--- src/rtl/rnn_frame_driver_pkg.sv ---
`default_nettype none
// +----------------------------------------------------------------------+
// | rnn_frame_driver_pkg : shared sizes, state encoding, width helper    |
// | Rev 1.0                                                              |
// +----------------------------------------------------------------------+
package rnn_frame_driver_pkg;

   localparam int FIXED      = 32;
   localparam int INPUT_SIZE = 42;
   localparam int GAIN_SIZE  = 22;

   function automatic int clog2(input int value);
      int result;
      result = 0;
      for (int i = 0; i < 31; i++) begin
         if ((1 << i) < value) result = i + 1;
      end
      return result;
   endfunction

   localparam int K_W = clog2(INPUT_SIZE);
   localparam int J_W = clog2(GAIN_SIZE + 1);

   typedef enum logic [2:0] {
      ST_LOAD  = 3'd0,
      ST_START = 3'd1,
      ST_GUARD = 3'd2,
      ST_WAIT  = 3'd3,
      ST_DRAIN = 3'd4
   } state_t;

endpackage
`default_nettype wire

--- src/rtl/rnn_result_serializer.sv ---
`default_nettype none
// +----------------------------------------------------------------------+
// | rnn_result_serializer : buffers vad + gains, streams 1+GAIN_SIZE words|
// | Rev 1.0                                                              |
// +----------------------------------------------------------------------+
module rnn_result_serializer
   import rnn_frame_driver_pkg::*;
(
   input  logic                       clk,
   input  logic                       rst_n,
   input  logic                       capture,
   input  logic                       capture_zero,
   input  logic [FIXED-1:0]           vad,
   input  logic [GAIN_SIZE*FIXED-1:0] gains,
   output logic                       out_valid,
   input  logic                       out_ready,
   output logic [FIXED-1:0]           out_data,
   output logic                       out_last,
   output logic                       done
);

   logic [FIXED-1:0]           vad_q, vad_d;
   logic [GAIN_SIZE*FIXED-1:0] gains_q, gains_d;
   logic [J_W-1:0]             j_q, j_d;
   logic                       active_q, active_d;
   logic [FIXED-1:0]           gain_word [GAIN_SIZE];
   logic [J_W-1:0]             gain_idx;
   logic                       handshake;

   generate
      for (genvar g = 0; g < GAIN_SIZE; g++) begin : g_unpack
         assign gain_word[g] = gains_q[g*FIXED +: FIXED];
      end
   endgenerate

   always_comb begin
      vad_d     = vad_q;
      gains_d   = gains_q;
      j_d       = j_q;
      active_d  = active_q;
      handshake = active_q && out_ready;
      done      = handshake && (j_q == J_W'(GAIN_SIZE));
      gain_idx  = j_q - J_W'(1);

      if (capture) begin
         active_d = 1'b1;
         j_d      = '0;
         vad_d    = capture_zero ? '0 : vad;
         gains_d  = capture_zero ? '0 : gains;
      end else if (handshake) begin
         if (done) begin
            active_d = 1'b0;
            j_d      = '0;
         end else begin
            j_d = j_q + J_W'(1);
         end
      end

      // Word 0 is vad; words 1..GAIN_SIZE are gains[j-1].
      out_valid = active_q;
      out_data  = (j_q == '0) ? vad_q : gain_word[gain_idx];
      out_last  = active_q && (j_q == J_W'(GAIN_SIZE));
   end

   always_ff @(posedge clk or negedge rst_n) begin
      if (!rst_n) begin
         vad_q    <= '0;
         gains_q  <= '0;
         j_q      <= '0;
         active_q <= 1'b0;
      end else begin
         vad_q    <= vad_d;
         gains_q  <= gains_d;
         j_q      <= j_d;
         active_q <= active_d;
      end
   end

endmodule
`default_nettype wire

--- config.mk ---
export PLATFORM = ihp-sg13g2
export DESIGN_NAME = rnn_result_serializer
export DESIGN_NICKNAME = d
export VERILOG_FILES = /design/src/rtl/rnn_frame_driver_pkg.sv /design/src/rtl/rnn_result_serializer.sv
export SDC_FILE = /design/constraint.sdc
export NUM_CORES = 2
export LEC_CHECK = 0
export BUFFER_PORTS_ARGS = -buffer_cell sg13g2_buf_2
export CORE_MARGIN = 17
export CORE_UTILIZATION = 37
export DETAILED_ROUTE_END_ITERATION = 12
export HOLD_SLACK_MARGIN = 0.15
export MAX_ROUTING_LAYER = Metal4
export PLACE_DENSITY_LB_ADDON = 0.1
export SLEW_MARGIN = 15
export SYNTH_ARGS = -nofsm -noshare
export SYNTH_HDL_FRONTEND = slang
export SYNTH_SLANG_ARGS = --single-unit
--- constraint.sdc ---
create_clock -name clk -period 2.6 [get_ports clk]
set_input_delay 0.26 -clock clk [delete_from_list [all_inputs] [get_ports clk]]
set_output_delay 0.26 -clock clk [all_outputs]
set_load 0.1 [all_outputs]
==> summary.md <==
| Metric | Value |
|---|---|
| Number of I/O pins | `776` |
| Power Density | `332.1 mW/mm^2` |
| XOR/XNOR Fraction of Synth Area | `0.0006325` |
| Final wirelength | `210.7 mm` |
| Synthesized area | `0.06885 sq mm` |
| Critical path type | `register to output port` |
| Clock root buffer | `buf_16` |
| Final Non-Filler Cells | `4,785` |
| Required @ worst endpoint | `2340 ps` |
| Via count of the first global-routing pass | `33,080` |
| Vias per cell | `6.191` |
| Area delta synth->final | `37.40%` |
| Worst Hold Launch | `gains[318]` |
| Largest net degree at the start of global routing | `17` |
| Post-synthesis cell type count | `25` |
| WL Metal2 | `107.3 mm` |
| Final setup violation count | `0` |
| Fin. max-slew vios | `0` |
| TritonCTS clock tree | `done` |
| Final Critical Period | `2464 ps` |
| First-pass DRT Iterations | `7` |
| Leak pwr | `6529 nW` |
| Placed insts | `4,000` |
| IO buf count | `775` |
| Worst R2R Start | `j_q[0]$_DFFE_PN0P_` |
| Final instance area | `0.09460 sq mm` |
| Overall global routing resource usage | `0.1681` |
| Metal4 wire length | `6.756 mm` |
| Yosys top cell area share | `0.5279` |
| Crit. Startpoint | `j_q[1]$_DFFE_PN0P_` |
| Setup crit end kind | `output port` |
| # nets final | `5,522` |
| Initial antenna violation count | `2` |
| Per-cell routed wire length | `44.03 um` |
| Die Ht | `465.4 um` |
| Crit path max fanout | `8` |
| Dpl hpwl | `170.0 mm` |
| Clock latency on the worst-skew pair | `350 ps` |
| Starting Density | `0.3740` |
| Outcome | `finished, violations left` |
| GPL Wtd Cong | `0.7419` |
| Violations in the final reports | `max-fanout violations` |
| Post-synthesis register bit count | `742` |
| Hold WC Path Type | `input port to register` |
| Skew final | `1.609 ps` |
| Syn. warnings | `1` |
| Max-fanout violation count | `1` |
| Num tapcells | `0` |
| Vias | `29,630` |
| Clock sinks | `742` |
| CTS Buf Count | `110` |
| Filler cells | `9,483` |
| Critical Path Start Type | `register` |
| Worst endpoint data arrival time | `2200 ps` |
| Synth top area cells | `dfrbpq_1 53%, mux2_1 21%, nor2b_1 9.7%` |
| Yosys top cell by area | `dfrbpq_1` |
| Final setup TNS | `0 ps` |
| Seq/Total Area, Yosys | `0.5279` |
| Worst-Margin Slew | `326.0 ps` |
| Post-synthesis simple-gate area fraction | `0.1192` |
| Die ar. | `0.2166 sq mm` |
| Mapped Nets | `3,700` |
| Max-cap violations | `0` |
| Number of remaining DRC errors | `0` |
| Maximum clock path buffer count | `3` |
| Relative slew slack | `0.8700` |
| Metal3 wire length | `96.69 mm` |
| Cell Area, Placed | `0.07835 sq mm` |
| Initial DRC count | `1,519` |
| Compound-Gate Fraction of Synth Area | `0.01206` |
| Design Power | `31.41 mW` |
| Fmax | `0.4059 GHz` |
| Largest family of logic cells by synthesized area | `multiplexers` |
| Final Hold Fails | `0` |
| Worst hold margin | `212.0 ps` |
| H-tree levels | `4` |
| FP Rows | `113` |
| Grt ovf | `0` |
| Post-synthesis mux area share | `0.2988` |
| Cells after synthesis | `2,959` |
| Chip width | `465.4 um` |
| Final ANT Viol Nets | `0` |
| Core area | `0.1841 sq mm` |
| Area of the multi-input gates | `0.02967 sq mm` |
| Synthesized area per cell | `23.27 sq um` |
| Maximum vdd drop | `7.041 mV` |
| First-pass GRT wire length | `290.6 mm` |
| FF+latch area | `0.03635 sq mm` |
| Tcrit/Tclk final | `0.9476` |
| Share of post-route cells with drive strength above 1 | `0.2068` |
| Clock-pin slew on the worst setup and hold paths | `30 ps` |
==> what timing repair did <==
action	in CTS	in global routing
endpoints found under the setup margin	28	25
setup buffers	2	1
hold buffers	664	2
pin swaps	13	14
resized for setup	36	21
cloned	0	0
endpoints found under the hold margin	667	2
==> placed cells by master, fill, tap and decap left out, drive strengths merged, types with 5 or more instances in the layout <==
cell            n
dlygate4sd3   666
mux4          159
nor2            5
o21ai           6
buf          1408
or2            31
mux2          800
nand3          65
dfrbpq        742
inv            10
nand2          66
a22oi          69
nor2b         739
==> kinds of logic after synthesis <==
group | Yosys count
buf+inv | 260
mux | 959
flops | 742
simple gates | 917
xor+xnor | 3
compound gates | 78
==> per-stage QoR <==
step,worst slack (ps),util
3_5_place_dp,168.2,0.4256
6_report,136.3,0.5138
4_1_cts,8.549,0.5131
3_3_place_gp,180.0,0.4256
2_1_floorplan,657.6,-
5_1_grt,-0.05973,0.5138
==> worst max-delay path, cell delays in order (launching register included) <==
cell and delay [ps]:
dfrbpq_2 230, buf_8 120, buf_8 100, buf_2 120, mux4_1 320, mux2_1 240, a22oi_1 280, nand3_1 280
buf_16 160
==> sequential cells by signal, summed over array words and instances (netlist names) <==
| signal | flops |
|---|---|
| gains_q | 704 |
| vad_q | 32 |
| out_valid | 1 |
| j_q | 5 |
==> cell usage after synthesis (all sizes together) <==
cell and number:
a21oi 3, a22oi 69, and2 3, and4 1
buf 251, dfrbpq 742, inv 9, mux2 800
mux4 159, nand2 66, nand2b 3, nand3 65
nor2 5, nor2b 739, nor3 4, o21ai 6
or2 31, xnor2 1, xor2 2
==> report_power, final <==
| part | switching, mW | internal [mW] |
|---|---|---|
| clock network | 3.45 | 6.31 |
| logic | 1.94 | 2.68 |
| registers | 0.422 | 16.6 |
| total | 5.81 | 25.6 |
==> metal layers <==
metal,track usage,part of all wire
Metal3,0.2037,0.46
Metal2,0.2854,0.51
Metal5,-,0
Metal4,0.006810,0.032
==> worst paths after layout <==
kind                                            end  slack [ps]  cells past startpoint
setup / recovery                       out_data[22]         140                      8
hold / removal             gains_q[318]$_DFFE_PN0P_         210                      3
setup reg to reg                 j_q[4]$_DFFE_PN0P_        1270                      7
hold reg to reg             gains_q[54]$_DFFE_PN0P_         310                      1
max in group asynchronous  gains_q[205]$_DFFE_PN0P_        1450                      5
min in group asynchronous   gains_q[76]$_DFFE_PN0P_         390                      2
==> area by class of cell <==
type                    instances  share of cell area
diodes                          2           0.0001151
flip-flops and latches        742              0.3843
multi-input cells            1957              0.3136
clock inverters                 1          0.00007672
inverters                       9           0.0005178
clock buffers                 113             0.05418
repair buffers               1961              0.2472
Power figures use the tool's default switching activity.
